[config.mk]
export PLATFORM = asap7
export DESIGN_NAME = servo_btn_stepper_flat
export DESIGN_NICKNAME = d
export VERILOG_FILES = /design/src/rtl/servo_btn_stepper_pkg.sv /design/src/rtl/servo_btn_stepper_if.sv /design/src/rtl/servo_btn_stepper_debounce.sv /design/src/rtl/servo_btn_stepper.sv /design/src/flat_wrapper.sv
export SDC_FILE = /design/constraint.sdc
export NUM_CORES = 1
export LEC_CHECK = 0
export BUFFER_PORTS_ARGS = -buffer_cell BUFx2_ASAP7_75t_R
export CORE_MARGIN = 2
export CORE_UTILIZATION = 55
export CORNER = BC
export CTS_CLUSTER_DIAMETER = 20
export CTS_CLUSTER_SIZE = 24
export DETAILED_ROUTE_END_ITERATION = 6
export PLACE_DENSITY = 0.81
export SYNTH_ARGS = -nofsm -noshare
export SYNTH_HDL_FRONTEND = slang
export SYNTH_SLANG_ARGS = --single-unit
[constraint.sdc]
# times in ps, capacitances in fF
create_clock -name clk -period 423 [get_ports clk]
set_input_delay 42.3 -clock clk [delete_from_list [all_inputs] [get_ports clk]]
set_output_delay 42.3 -clock clk [all_outputs]
set_load 1 [all_outputs]
[src/rtl/servo_btn_stepper_pkg.sv]
// Shared types and default timing constants for the servo controller.
// The PWM stage uses the same defaults.
package servo_pkg;

    localparam int POS_W = 8;

    localparam int DEF_DEBOUNCE_CYCLES = 1_000_000;
    localparam int DEF_REPEAT_DELAY    = 50_000_000;
    localparam int DEF_REPEAT_PERIOD   = 5_000_000;

    typedef enum logic [1:0] {
        IDLE,
        STEP_FIRST,
        DELAY,
        REPEAT
    } state_t;

    typedef enum logic {
        DIR_UP,
        DIR_DN
    } dir_t;

endpackage

[src/rtl/servo_btn_stepper_if.sv]
// Button-in / position-out bundle between the board pins, this stepper and the PWM stage.
interface servo_btn_stepper_if;
    import servo_pkg::*;

    logic [1:0]       btn;
    logic [POS_W-1:0] pos;
    logic             step_pulse;
    logic [1:0]       at_limit;

    modport master (output btn, input pos, input step_pulse, input at_limit);
    modport slave  (input btn, output pos, output step_pulse, output at_limit);
endinterface

[src/rtl/servo_btn_stepper_debounce.sv]
// Two-flop synchroniser followed by a stable-level debouncer for one raw button.
module btn_debounce #(
    parameter int DEBOUNCE_CYCLES = 1_000_000
) (
    input  logic clk,
    input  logic rst,
    input  logic btn_raw,
    output logic level
);
    localparam int CNT_W = $clog2(DEBOUNCE_CYCLES) + 1;
    localparam logic [CNT_W-1:0] CNT_LAST = CNT_W'(DEBOUNCE_CYCLES - 1);

    logic             sync1_q, sync2_q;
    logic             level_q;
    logic [CNT_W-1:0] cnt_q;

    always_ff @(posedge clk) begin
        if (rst) begin
            sync1_q <= 1'b0;
            sync2_q <= 1'b0;
            level_q <= 1'b0;
            cnt_q   <= '0;
        end else begin
            sync1_q <= btn_raw;
            sync2_q <= sync1_q;
            if (sync2_q == level_q) begin
                cnt_q <= '0;
            end else if (cnt_q == CNT_LAST) begin
                // Edge on which the count reaches DEBOUNCE_CYCLES: accept the new level.
                level_q <= sync2_q;
                cnt_q   <= '0;
            end else begin
                cnt_q <= cnt_q + 1'b1;
            end
        end
    end

    assign level = level_q;
endmodule

[src/rtl/servo_btn_stepper.sv]
// Debounced up/down buttons step an 8-bit servo position with press-and-hold
// auto-repeat, saturating at POS_MIN/POS_MAX.
module servo_btn_stepper
    import servo_pkg::*;
#(
    parameter int               DEBOUNCE_CYCLES = DEF_DEBOUNCE_CYCLES,
    parameter int               REPEAT_DELAY    = DEF_REPEAT_DELAY,
    parameter int               REPEAT_PERIOD   = DEF_REPEAT_PERIOD,
    parameter logic [POS_W-1:0] POS_MIN         = 8'd0,
    parameter logic [POS_W-1:0] POS_MAX         = 8'd255,
    parameter logic [POS_W-1:0] POS_RESET       = 8'd128
) (
    input  logic              clk,
    input  logic              rst,
    servo_btn_stepper_if.slave bus
);
    localparam int RPT_MAX = (REPEAT_DELAY > REPEAT_PERIOD) ? REPEAT_DELAY : REPEAT_PERIOD;
    localparam int RPT_W   = $clog2(RPT_MAX) + 1;
    localparam logic [RPT_W-1:0] RPT_DELAY_LD  = RPT_W'(REPEAT_DELAY - 1);
    localparam logic [RPT_W-1:0] RPT_PERIOD_LD = RPT_W'(REPEAT_PERIOD - 1);

    logic db_up, db_dn;

    btn_debounce #(.DEBOUNCE_CYCLES(DEBOUNCE_CYCLES)) u_db_up (
        .clk(clk), .rst(rst), .btn_raw(bus.btn[0]), .level(db_up)
    );
    btn_debounce #(.DEBOUNCE_CYCLES(DEBOUNCE_CYCLES)) u_db_dn (
        .clk(clk), .rst(rst), .btn_raw(bus.btn[1]), .level(db_dn)
    );

    logic up_cmd, dn_cmd, cmd_act;
    dir_t cmd_dir;

    assign up_cmd  = db_up & ~db_dn;
    assign dn_cmd  = db_dn & ~db_up;
    assign cmd_act = up_cmd | dn_cmd;
    assign cmd_dir = dn_cmd ? DIR_DN : DIR_UP;

    state_t           state_q, state_d;
    dir_t             dir_q, dir_d;
    logic [RPT_W-1:0] rpt_q, rpt_d;
    logic [POS_W-1:0] pos_q, pos_d;
    logic             pulse_q, pulse_d;
    logic             step_req;

    // The first step is applied on the edge leaving IDLE, and STEP_FIRST already
    // counts down, so first step -> first repeat is exactly REPEAT_DELAY cycles.
    always_comb begin
        state_d  = state_q;
        dir_d    = dir_q;
        rpt_d    = rpt_q;
        step_req = 1'b0;
        case (state_q)
            IDLE: begin
                if (cmd_act) begin
                    step_req = 1'b1;
                    dir_d    = cmd_dir;
                    rpt_d    = RPT_DELAY_LD;
                    state_d  = STEP_FIRST;
                end
            end
            STEP_FIRST, DELAY, REPEAT: begin
                if (!cmd_act || cmd_dir != dir_q) begin
                    rpt_d   = '0;
                    state_d = IDLE;
                end else if (rpt_q == '0) begin
                    step_req = 1'b1;
                    rpt_d    = RPT_PERIOD_LD;
                    state_d  = REPEAT;
                end else begin
                    rpt_d = rpt_q - 1'b1;
                    if (state_q == STEP_FIRST) state_d = DELAY;
                end
            end
            default: state_d = IDLE;
        endcase
    end

    always_comb begin
        pos_d   = pos_q;
        pulse_d = 1'b0;
        if (step_req) begin
            if (dir_d == DIR_UP && pos_q != POS_MAX) begin
                pos_d   = pos_q + 1'b1;
                pulse_d = 1'b1;
            end else if (dir_d == DIR_DN && pos_q != POS_MIN) begin
                pos_d   = pos_q - 1'b1;
                pulse_d = 1'b1;
            end
        end
    end

    always_ff @(posedge clk) begin
        if (rst) begin
            state_q <= IDLE;
            dir_q   <= DIR_UP;
            rpt_q   <= '0;
            pos_q   <= POS_RESET;
            pulse_q <= 1'b0;
        end else begin
            state_q <= state_d;
            dir_q   <= dir_d;
            rpt_q   <= rpt_d;
            pos_q   <= pos_d;
            pulse_q <= pulse_d;
        end
    end

    assign bus.pos        = pos_q;
    assign bus.step_pulse = pulse_q;
    assign bus.at_limit   = {pos_q == POS_MIN, pos_q == POS_MAX};
endmodule

[src/flat_wrapper.sv]
// flat-port wrapper written by rule: the top's interface ports become plain ports
module servo_btn_stepper_flat import servo_pkg::*;
#(
    parameter int               DEBOUNCE_CYCLES = DEF_DEBOUNCE_CYCLES,
    parameter int               REPEAT_DELAY    = DEF_REPEAT_DELAY,
    parameter int               REPEAT_PERIOD   = DEF_REPEAT_PERIOD,
    parameter logic [POS_W-1:0] POS_MIN         = 8'd0,
    parameter logic [POS_W-1:0] POS_MAX         = 8'd255,
    parameter logic [POS_W-1:0] POS_RESET       = 8'd128
)
  (clk, rst, bus_btn, bus_pos, bus_step_pulse, bus_at_limit);
  servo_btn_stepper_if bus_i ();
  input  logic clk;
  input  logic rst;
  input wire logic [$bits(bus_i.btn)-1:0] bus_btn;
  output wire logic [$bits(bus_i.pos)-1:0] bus_pos;
  output wire logic [$bits(bus_i.step_pulse)-1:0] bus_step_pulse;
  output wire logic [$bits(bus_i.at_limit)-1:0] bus_at_limit;
  assign bus_i.btn = bus_btn;
  assign bus_pos = bus_i.pos;
  assign bus_step_pulse = bus_i.step_pulse;
  assign bus_at_limit = bus_i.at_limit;
  servo_btn_stepper #(.DEBOUNCE_CYCLES(DEBOUNCE_CYCLES), .REPEAT_DELAY(REPEAT_DELAY), .REPEAT_PERIOD(REPEAT_PERIOD), .POS_MIN(POS_MIN), .POS_MAX(POS_MAX), .POS_RESET(POS_RESET)) u_core (.clk(clk), .rst(rst), .bus(bus_i));
endmodule
==> out/results.ini, run 1 <==
[synthesis]
syn_inst = 516
async_reset_ff_frac = 0
postSynthAreaPerCell_sq_um = 0.1273
ys.flop_type = DFFHQNx1
synth_top_area_frac = 0.3863
synthTopCellsByArea = DFFHQNx1 39%, AND3x1 7.9%, NAND2x1 7.3%
synth_common_cells = 87 x DFFHQNx1, 59 x AND3x1, 55 x NAND2x1, 41 x INVx1, 34 x AO21x1
seq_area_frac_synth = 0.3863
synth_top_cell_by_area = DFFHQNx1
syn_nets = 521
yosysMostFrequentCell = DFFHQNx1
yosysWarnings = 1
syn_area_sq_um = 65.67
ys_seq_elements = 87
yosys.cell_types.count = 31

[detailed_routing]
ant_nets = 0
vias_per_cell = 7.433
dr.first_iter.drc_count = 131
wl_per_cell_um = 1.805
vias = 4497
drc = 0
first_pass_iters = 3
totalWireLength_um = 1092

[clock_tree]
postCtsHoldBufs = 0
cts_buffers = 9
cts.sinks = 87
cts_resized = 0
clock_path_buffers = 2
clk_pin_slew_ps = 20
cts_tree = done
clk-insertion-delay-late_ps = 49
cts_htree_levels = 3
cts_setup_buffers = 0
cts_root_buf = BUFx4

[worst_setup_path]
crit_arrival_ps = 350
startpoint_type = flip-flop
critPathRequiredTime_ps = 464
r2r_cells = 10
crit_slowest_cell = DFFHQNx1
r2r_start = u_core.state_q[0]
crit_type = reg2reg
r2r-end = u_core.bus.pos[4]
r2r_setup_slack_ps = 114
cpPeakStageDelay_ps = 51
startpoint = u_core.state_q[0]
crit_fanout = 16
end_kind = flip-flop
crit_chain = NAND2x1 -> OA21x2 -> NOR3x1 -> INVx2 -> FAx1 -> OR3x1 -> OAI22x1 -> AND3x1 -> XNOR2x2 -> AND2x2

[layout]
multi_input_area_sq_um = 36.84
drive_above_1_share = 0.2694
fin_nets = 527
fin_cells = 605
syn2layout_area_growth_pct = 6.395
fillerInstances = 546
antenna_cells = 0
seq_area_sq_um = 25.37

[die]
die_h_um = 14.93
initial_core_util = 0.5746
die_w_um = 14.93
std_cell_rows = 39
die_area_sq_um = 222.8
core_area_sq_um = 114.3
io_pins = 15

[global_route]
grt_first_pass_wirelength_um = 1826
grt-ovfl-total = 0
grt_pass1_vias = 4097
grt_start_max_net_pins = 30
grt_usage = 0.05954

[timing]
finalCriticalPeriod_ps = 308.7
worst_pin_slew_ps = 127.8
max_freq_ghz = 3.239
fin_crit_sh = 0.7298
max_slew_margin = 0.6006
finalSetupViolCount = 0
rsz0062_at_grt = false
report.final.slew_viol_count = 0
hold_viol = 0
skew_ps = 2.938
setup_tns_ps = 0

[placement]
portBuffers = 14
post-place-cells = 587
gp_congestion = 0.5371
detailed_place_hpwl_um = 738.7

[status]
status = completed

[power]
irDropWorstVdd_mv = 4.008
powerDensity_mw_per_mm2 = 8001
p_leak_uw = 0.04806

[worst_hold_path]
min_delay_worst_endpoint = u_core.u_db_dn.sync1_q
min_from = bus_btn[1]
min_path_type = in2reg
holdPathStages = 3

[flow_run]
cap_viol_max_count = 0

[area by class of cell]
class	instances	share of cell area
clock buffer	14	0.03005
clock inverter	2	0.002504
inverter	42	0.02650
multi-input combinational	365	0.5273
sequential	87	0.3631
tap	78	0.03255
timing repair buffer	17	0.01795
[logic make-up after synthesis]
family / Yosys count / synth area share
fa+ha+maj: 1 / 0.003108
xor+xnor: 19 / 0.04640
buf+inv: 64 / 0.05262
compound gates: 100 / 0.1625
simple gates: 245 / 0.3490
flops: 87 / 0.3863
[layer usage]
metal	vias to the layer above	wire, um	GRT usage	part of all wire
M7	-	0	0	0
M6	0	0	0	0
M5	0	21	0.01866	0.019
M4	21	76	0.01878	0.070
M3	193	549	0.1188	0.50
M2	2467	445	0.1330	0.41
M1	1816	-	-	-
[where the power goes]
part	leakage, uW	switching [uW]	internal, uW
logic	0.0318	5.13	2.57
clock network	0.00195	111	131
registers	0.0143	0.731	309
[critical path, delay by kind of cell, from the launching register on]
| kind | cells | cell delay, ps |
|---|---|---|
| and+or+nand+nor | 5 | 133 |
| DFF | 1 | 51 |
| AOI/OAI and AO/OA | 2 | 43 |
| buffers and inverters | 1 | 19 |
| adders and majority gates | 1 | 32 |
| xor gates and xnor gates | 1 | 21 |
[worst max-delay path by stage]
stage | endpoint | slack [ps] | depth (start not counted)
finish | u_core.bus.pos[4] | 114 | 10
global route | u_core.bus.pos[4] | 106 | 10
detailed placement | u_core.bus.pos[4] | 117 | 10
CTS | u_core.bus.pos[4] | 119 | 10
global placement | u_core.bus.pos[4] | 123 | 10
floorplan | u_core.u_db_dn.cnt_q[20] | 136 | 7
[per-stage QoR]
step	utilization	setup slack, ps	hold WS (ps)	instance area [sq um]	power, uW
2_1_floorplan	-	135.6	32.84	65.67	328.4
3_3_place_gp	0.5901	122.6	33.04	67.45	329.0
3_5_place_dp	0.5901	116.9	33.44	67.45	329.1
4_1_cts	0.6100	118.6	1.346	69.72	560.5
5_1_grt	0.6113	105.7	11.36	69.87	570.1
6_report	0.6113	114.3	14.57	69.87	559.0
[registers in the layout, indices dropped and copies added (netlist names)]
| name | count |
|---|---|
| u_core.dir_q | 1 |
| u_core.u_db_dn.level | 1 |
| u_core.u_db_dn.cnt_q | 21 |
| u_core.u_db_dn.sync1_q | 1 |
| u_core.u_db_up.sync1_q | 1 |
| u_core.state_q | 2 |
| u_core.u_db_dn.sync2_q | 1 |
| u_core.rpt_q | 27 |
| u_core.u_db_up.level | 1 |
| u_core.u_db_up.sync2_q | 1 |
| u_core.u_db_up.cnt_q | 21 |
| u_core.bus.step_pulse | 1 |
| u_core.bus.pos | 8 |
[cells in the final DEF (no fill, tap or decap), types with 8 or more instances in the layout]
cell type,instances
AO21x1,34
OAI21x1,14
BUFx4,9
AND2x2,29
NOR2x1,13
BUFx2,17
OA21x2,18
AOI21x1,8
AND3x1,59
OR3x1,20
AND4x1,21
OA211x2,16
XOR2x2,8
DFFHQNx1,87
OR2x2,12
NAND2x1,55
XNOR2x2,11
INVx1,41
(Power assumes the default switching activity.)
==> run 2: changes to the inputs <==
--- a/config.mk
+++ b/config.mk
@@ -12,7 +12,7 @@
 export CTS_CLUSTER_DIAMETER = 20
 export CTS_CLUSTER_SIZE = 24
 export DETAILED_ROUTE_END_ITERATION = 6
-export PLACE_DENSITY = 0.81
+export PLACE_DENSITY = 0.84
 export SYNTH_ARGS = -nofsm -noshare
 export SYNTH_HDL_FRONTEND = slang
 export SYNTH_SLANG_ARGS = --single-unit
==> constraint.sdc (replaced) <==
# times in ps, capacitances in fF
create_clock -name clk -period 270 [get_ports clk]
set_input_delay 27 -clock clk [delete_from_list [all_inputs] [get_ports clk]]
set_output_delay 27 -clock clk [all_outputs]
set_load 1 [all_outputs]
==> run 2 against run 1 <==
Via count up 3.4%; first-iteration DRC count is 14% higher; sequential power is 57% higher; register-to-register slack lost 100 ps; global-route usage grew 0.15 points; count of clock-buffer cells in the layout stayed put; die area stayed put; sequential cell count is the same; critical path type unchanged; largest power group unchanged.
==> out/results.ini, run 2 (synthesized netlist as in run 1, its figures left out) <==
[layout]
fin_nets = 563  ; was 527
final_cell_mix = 86 x DFFHQNx1, 59 x AND3x1, 55 x NAND2x1  ; was 87 x DFFHQNx1, 59 x AND3x1, 55 x NAND2x1
layout_commonest_cell = DFFHQNx1  ; unchanged
antenna_cells = 0  ; unchanged
largest_reg_flops = 27  ; unchanged
largest_register = u_core.rpt_q  ; unchanged
fillerInstances = 558  ; was 546
reg_top3 = u_core.rpt_q (27), u_core.u_db_dn.cnt_q (21), u_core.u_db_up.cnt_q (21)  ; unchanged
syn2layout_area_growth_pct = 11.30  ; was 6.395%
fin_area_sq_um = 73.09  ; was 69.87 sq um
seq_area_sq_um = 25.38  ; was 25.37 sq um
drive_above_1_share = 0.3197  ; was 0.2694
fin_cells = 641  ; was 605
multi_input_area_sq_um = 36.86  ; was 36.84 sq um

[clock_tree]
clock_path_buffers = 2  ; unchanged
cts_htree_levels = 3  ; unchanged
clk_pin_slew_ps = 20  ; about the same
cts.sinks = 87  ; unchanged
clk-insertion-delay-late_ps = 49  ; about the same
cts_buffers = 9  ; unchanged
cts_root_buf = BUFx4  ; unchanged
cts_tree = done  ; unchanged

[worst_setup_path]
critPathRequiredTime_ps = 314  ; was 464 ps
crit_family = simple AND/OR/NAND/NOR gates  ; unchanged
r2r_start = u_core.bus.pos[7]  ; was u_core.state_q[0]
crit_chain = OR5x1 -> NOR2x1 -> NOR3x1 -> INVx2 -> FAx1 -> BUFx3 -> AO221x1 -> NAND3x1 -> OA211x2 -> AO21x1  ; was NAND2x1 -> OA21x2 -> NOR3x1 -> INVx2 -> FAx1 -> OR3x1 -> OAI22x1 -> AND3x1 -> XNOR2x2 -> AND2x2
r2r_setup_slack_ps = 11  ; was 114 ps
startpoint_type = flip-flop  ; unchanged
crit_slowest_cell = DFFHQNx2  ; was DFFHQNx1
crit_arrival_ps = 303  ; was 350 ps
cp.buffers_inverters = 2  ; was 1
r2r-end = u_core.bus.pos[6]  ; was u_core.bus.pos[4]
end_kind = flip-flop  ; unchanged
cpPeakStageDelay_ps = 52  ; was 51 ps
crit_type = reg2reg  ; unchanged
r2r_cells = 10  ; unchanged
crit_fanout = 6  ; was 16

[global_route]
grt_first_pass_wirelength_um = 1881  ; was 1826 um
grt_pass1_vias = 4429  ; was 4097
grt_start_max_net_pins = 30  ; unchanged
grt-ovfl-total = 0  ; unchanged
grt_usage = 0.06103  ; was 0.05954

[detailed_routing]
drc = 0  ; unchanged
totalWireLength_um = 1123  ; was 1092 um
m2_length_um = 416  ; was 445 um
vias_per_cell = 7.257  ; was 7.433
dr.first_iter.drc_count = 149  ; was 131
ant_nets = 0  ; unchanged
wl_m3_um = 583  ; was 549 um
vias = 4652  ; was 4497
m4_wirelength_um = 105  ; was 76 um
wl_per_cell_um = 1.752  ; was 1.805 um
first_pass_iters = 6  ; was 3

[worst_hold_path]
min_delay_worst_endpoint = u_core.u_db_up.sync2_q  ; was u_core.u_db_dn.sync1_q
min_path_type = in2reg  ; unchanged
min_from = rst  ; was bus_btn[1]
holdPathStages = 2  ; was 3

[placement]
post-place-cells = 617  ; was 587
place_area_sq_um = 70.09  ; was 67.45 sq um
portBuffers = 14  ; unchanged
gp_congestion = 0.5500  ; was 0.5371
detailed_place_hpwl_um = 806.6  ; was 738.7 um

[timing]
finalCriticalPeriod_ps = 258.8  ; was 308.7 ps
skew_ps = 3.266  ; was 2.938 ps
finalSetupViolCount = 0  ; unchanged
rsz0062_at_grt = false  ; unchanged
max_freq_ghz = 3.864  ; was 3.239 GHz
fin_crit_sh = 0.9585  ; was 0.7298
max_slew_margin = 0.6678  ; was 0.6006
hold_viol = 0  ; unchanged
report.final.slew_viol_count = 0  ; unchanged
worst_pin_slew_ps = 106.3  ; was 127.8 ps

[die]
die_h_um = 14.93  ; unchanged
io_pins = 15  ; unchanged
die_area_sq_um = 222.8  ; unchanged
std_cell_rows = 39  ; unchanged
initial_core_util = 0.5746  ; unchanged
core_area_sq_um = 114.3  ; unchanged
die_w_um = 14.93  ; unchanged

[power]
p_leak_uw = 0.05323  ; was 0.04806 uW
powerDensity_mw_per_mm2 = 12140  ; was 8001 mW/mm^2
irDropWorstVdd_mv = 10.55  ; was 4.008 mV

[status]
status = completed  ; unchanged

[flow_run]
cap_viol_max_count = 0  ; unchanged

run 2: how the worst max path moves through the flow:
stage,startpoint,slack [ps],cells after the start,end
2_1_floorplan,u_core.u_db_dn.cnt_q[0],-11,7,u_core.u_db_dn.cnt_q[20]
3_3_place_gp,u_core.bus.pos[7],3,10,u_core.bus.pos[6]
3_5_place_dp,u_core.bus.pos[7],-3,10,u_core.bus.pos[6]
4_1_cts,u_core.bus.pos[7],1,10,u_core.bus.pos[6]
5_1_grt,u_core.bus.pos[7],6,10,u_core.bus.pos[6]
6_report,u_core.bus.pos[7],11,10,u_core.bus.pos[6]
run 2: final cells by class:
| class | count | share of cell area |
|---|---|---|
| clock buffers | 14 | 0.02972 |
| repair buffers | 53 | 0.05984 |
| multi-input cells | 365 | 0.5043 |
| clock inverters | 2 | 0.002394 |
| well taps | 78 | 0.03112 |
| inverters | 42 | 0.02533 |
| flip-flops and latches | 87 | 0.3473 |
run 2: metrics by stage:
stage                       util  setup slack [ps]  hold slack, ps  TNS, ps  power, uW
after floorplan                -            -10.59           29.15   -23.48      514.4
after global placement    0.6132             3.053           32.90        0      516.1
after detailed placement  0.6132            -2.710           33.69   -2.710      516.3
after CTS                 0.6363             1.162           7.190        0      890.4
after global routing      0.6395             5.749           5.514        0      904.7
final                     0.6395             11.22           6.917        0      887.3
run 2: power breakdown:
group / total, uW / switching [uW] / internal [uW]
clock: 389 / 172 / 217
combinational: 13.7 / 8.57 / 5.09
sequential: 484 / 0.783 / 483
total: 887 / 182 / 705
run 2: metal layers:
layer | vias to the layer above | track usage | part of all wire
M7 | - | 0 | 0
M4 | 30 | 0.02503 | 0.093
M5 | 0 | 0.01333 | 0.016
M2 | 2496 | 0.1268 | 0.37
M3 | 238 | 0.1297 | 0.52
M6 | 0 | 0 | 0
M1 | 1888 | - | -
run 2: worst reg2reg max path: stages (launching register included):
cell	delay, ps
DFFHQNx2	52
OR5x1	37
NOR2x1	16
NOR3x1	21
INVx2	15
FAx1	17
BUFx3	21
AO221x1	29
NAND3x1	14
OA211x2	21
AO21x1	11
run 2: repair_timing:
item	in CTS	in global routing
hold endpoints to repair	2	0
endpoints found under the setup margin	0	2
hold buffers	4	0
setup buffers	0	4
resized for setup	0	1
==> run 3: changes to the inputs <==
--- a/config.mk
+++ b/config.mk
@@ -12,7 +12,9 @@
 export CTS_CLUSTER_DIAMETER = 20
 export CTS_CLUSTER_SIZE = 24
 export DETAILED_ROUTE_END_ITERATION = 6
+export GPL_TIMING_DRIVEN = 0
 export PLACE_DENSITY = 0.84
+export REMOVE_ABC_BUFFERS = 1
 export SYNTH_ARGS = -nofsm -noshare
 export SYNTH_HDL_FRONTEND = slang
 export SYNTH_SLANG_ARGS = --single-unit
==> run 3 against run 2 <==
Die area stayed put; maximum frequency down 3.7%; sequential cell count unchanged; hold slack worse by 1.0 ps; total power is 5.9% lower; count of clock-buffer cells in the layout is 2 lower.
==> out/results.ini, run 3 (synthesized netlist as in run 1, its figures left out) <==
[die]
die_h_um = 14.93  ; unchanged
die_area_sq_um = 222.8  ; unchanged
die_w_um = 14.93  ; unchanged
std_cell_rows = 39  ; unchanged
core_area_sq_um = 114.3  ; unchanged
initial_core_util = 0.5746  ; unchanged
io_pins = 15  ; unchanged

[detailed_routing]
vias_per_cell = 7.338  ; was 7.257
first_pass_iters = 4  ; was 6
ant_nets = 0  ; unchanged
dr.first_iter.drc_count = 142  ; was 149
drc = 0  ; unchanged
vias = 4711  ; was 4652
totalWireLength_um = 1154  ; was 1123 um
wl_per_cell_um = 1.798  ; was 1.752 um

[worst_setup_path]
startpoint_type = flip-flop  ; unchanged
startpoint = u_core.bus.pos[6]  ; was u_core.bus.pos[7]
crit_fanout = 6  ; unchanged
crit_slowest_cell = DFFHQNx2  ; unchanged
crit_chain = OR5x1 -> NOR2x1 -> NOR3x1 -> INVx2 -> FAx1 -> BUFx3 -> AO221x1 -> NAND3x1 -> OA211x2 -> AO21x1  ; unchanged
crit_arrival_ps = 313  ; was 303 ps
end_kind = flip-flop  ; unchanged
critPathRequiredTime_ps = 314  ; about the same
r2r_start = u_core.bus.pos[6]  ; was u_core.bus.pos[7]
cpPeakStageDelay_ps = 52  ; about the same
crit_type = reg2reg  ; unchanged

[clock_tree]
cts_tree = done  ; unchanged
clock_path_buffers = 2  ; unchanged
cts_buffers = 9  ; unchanged
cts_htree_levels = 3  ; unchanged
clk_pin_slew_ps = 22  ; was 20 ps
cts.sinks = 87  ; unchanged
cts_root_buf = BUFx4  ; unchanged
clk-insertion-delay-late_ps = 51  ; was 49 ps

[power]
powerDensity_mw_per_mm2 = 11380  ; was 12140 mW/mm^2
clockPowerShare = 0.405  ; was 0.439
pwr-share-seq = 0.579  ; was 0.546
p_sw_frac = 0.2309  ; was 0.2050
irDropWorstVdd_mv = 8.707  ; was 10.55 mV
p_int_uw = 642.1  ; was 705.4 uW
combPwrFrac = 0.016  ; was 0.015
switching_power_uw = 192.8  ; was 181.9 uW
p_leak_uw = 0.05371  ; was 0.05323 uW

[global_route]
grt_first_pass_wirelength_um = 1846  ; was 1881 um
grt_usage = 0.05984  ; was 0.06103
grt-ovfl-total = 0  ; unchanged
grt_start_max_net_pins = 31  ; was 30
grt_pass1_vias = 4228  ; was 4429

[placement]
portBuffers = 14  ; unchanged
post-place-cells = 586  ; was 617
pre_cts_ws_ps = -41.19  ; was -2.710 ps
detailed_place_hpwl_um = 737.9  ; was 806.6 um
gp_congestion = 0.5919  ; was 0.5500

[layout]
seq_area_sq_um = 25.49  ; was 25.38 sq um
fin_cells = 642  ; was 641
antenna_cells = 0  ; unchanged
drive_above_1_share = 0.3404  ; was 0.3197
fin_nets = 564  ; was 563
multi_input_area_sq_um = 37.12  ; was 36.86 sq um
fillerInstances = 562  ; was 558
layout_commonest_cell = DFFHQNx1  ; unchanged
largest_reg_flops = 27  ; unchanged
reg_top3 = u_core.rpt_q (27), u_core.u_db_dn.cnt_q (21), u_core.u_db_up.cnt_q (21)  ; unchanged
syn2layout_area_growth_pct = 11.70  ; was 11.30%
final_cell_mix = 79 x DFFHQNx1, 59 x AND3x1, 54 x NAND2x1  ; was 86 x DFFHQNx1, 59 x AND3x1, 55 x NAND2x1
largest_register = u_core.rpt_q  ; unchanged

[timing]
hold_viol = 0  ; unchanged
max_slew_margin = 0.5163  ; was 0.6678
finalSetupViolCount = 0  ; unchanged
skew_ps = 4.413  ; was 3.266 ps
finalCriticalPeriod_ps = 268.7  ; was 258.8 ps
worst_pin_slew_ps = 154.8  ; was 106.3 ps
fin_crit_sh = 0.9952  ; was 0.9585
report.final.slew_viol_count = 0  ; unchanged
max_freq_ghz = 3.722  ; was 3.864 GHz
setup_slack_ps = 1.293  ; was 11.22 ps

[worst_hold_path]
min_path_type = in2reg  ; unchanged
min_from = rst  ; unchanged

[flow_run]
cap_viol_max_count = 0  ; unchanged

[status]
status = completed  ; unchanged

-- run 3: cell count changes in the layout (fill, tap and decap cells not counted), sizes merged --
cell,delta
BUF,-1
CKINVDC,+1
INV,+1
-- run 3: repair_timing --
action,4_1_cts,5_1_grt
hold buffers,4,0
setup buffers,12,24
gates resized for setup,9,4
hold endpoints to repair,2,0
cloned,0,0
pin swaps,7,2
endpoints found under the setup margin,19,5
-- run 3: power groups by stage --
stage | logic [uW] | registers (uW) | clock network (uW)
2_1_floorplan | 6.45 | 504 | 0
3_3_place_gp | 11.0 | 504 | 0
3_5_place_dp | 11.1 | 504 | 0
4_1_cts | 13.2 | 484 | 341
5_1_grt | 13.9 | 484 | 356
6_report | 13.2 | 484 | 338
-- run 3: final cells by class --
cell class,count,share of cell area
timing repair buffer,54,0.06082
clock inverter,4,0.008348
clock buffer,12,0.02107
tap,78,0.03101
inverter,42,0.02524
sequential,87,0.3474
multi-input combinational,365,0.5061
-- run 3: critical path: cells and delay by family, from the launching register on --
| kind | cells | cell delay (ps) |
|---|---|---|
| and+or+nand+nor | 4 | 89 |
| AOI/OAI and AO/OA | 3 | 61 |
| DFF | 1 | 52 |
| buffers and inverters | 2 | 36 |
| adders and majority gates | 1 | 22 |
-- run 3: metal layers --
metal | track usage | routed length, um | vias up | part of all wire
M4 | 0.02243 | 87 | 32 | 0.075
M7 | 0.0007643 | 0 | - | 0
M3 | 0.1258 | 607 | 269 | 0.53
M6 | 0 | 0 | 0 | 0
M2 | 0.1271 | 435 | 2520 | 0.38
M1 | - | - | 1890 | -
M5 | 0.01351 | 24 | 0 | 0.021
-- run 3: final timing paths --
kind                            slack (ps)                endpoint  depth (start not counted)
worst max register to register           1       u_core.bus.pos[6]                         10
worst min-delay path                     6         u_core.rpt_q[9]                          2
worst max-delay path                     1       u_core.bus.pos[6]                         10
worst min register to register          33  u_core.u_db_dn.sync2_q                          1
-- run 3: metrics by stage --
stage | TNS (ps) | power, uW | util | hold slack, ps | cell area [sq um]
finish | 0 | 835.0 | 0.6418 | 5.904 | 73.35
global route | -3.567 | 853.8 | 0.6418 | 3.614 | 73.35
CTS | -10.48 | 837.9 | 0.6229 | 5.684 | 71.19
detailed placement | -275.6 | 515.1 | 0.5894 | 33.31 | 67.36
global placement | -258.5 | 515.1 | 0.5894 | 33.85 | 67.36
floorplan | -65.77 | 510.4 | - | 21.73 | 64.06
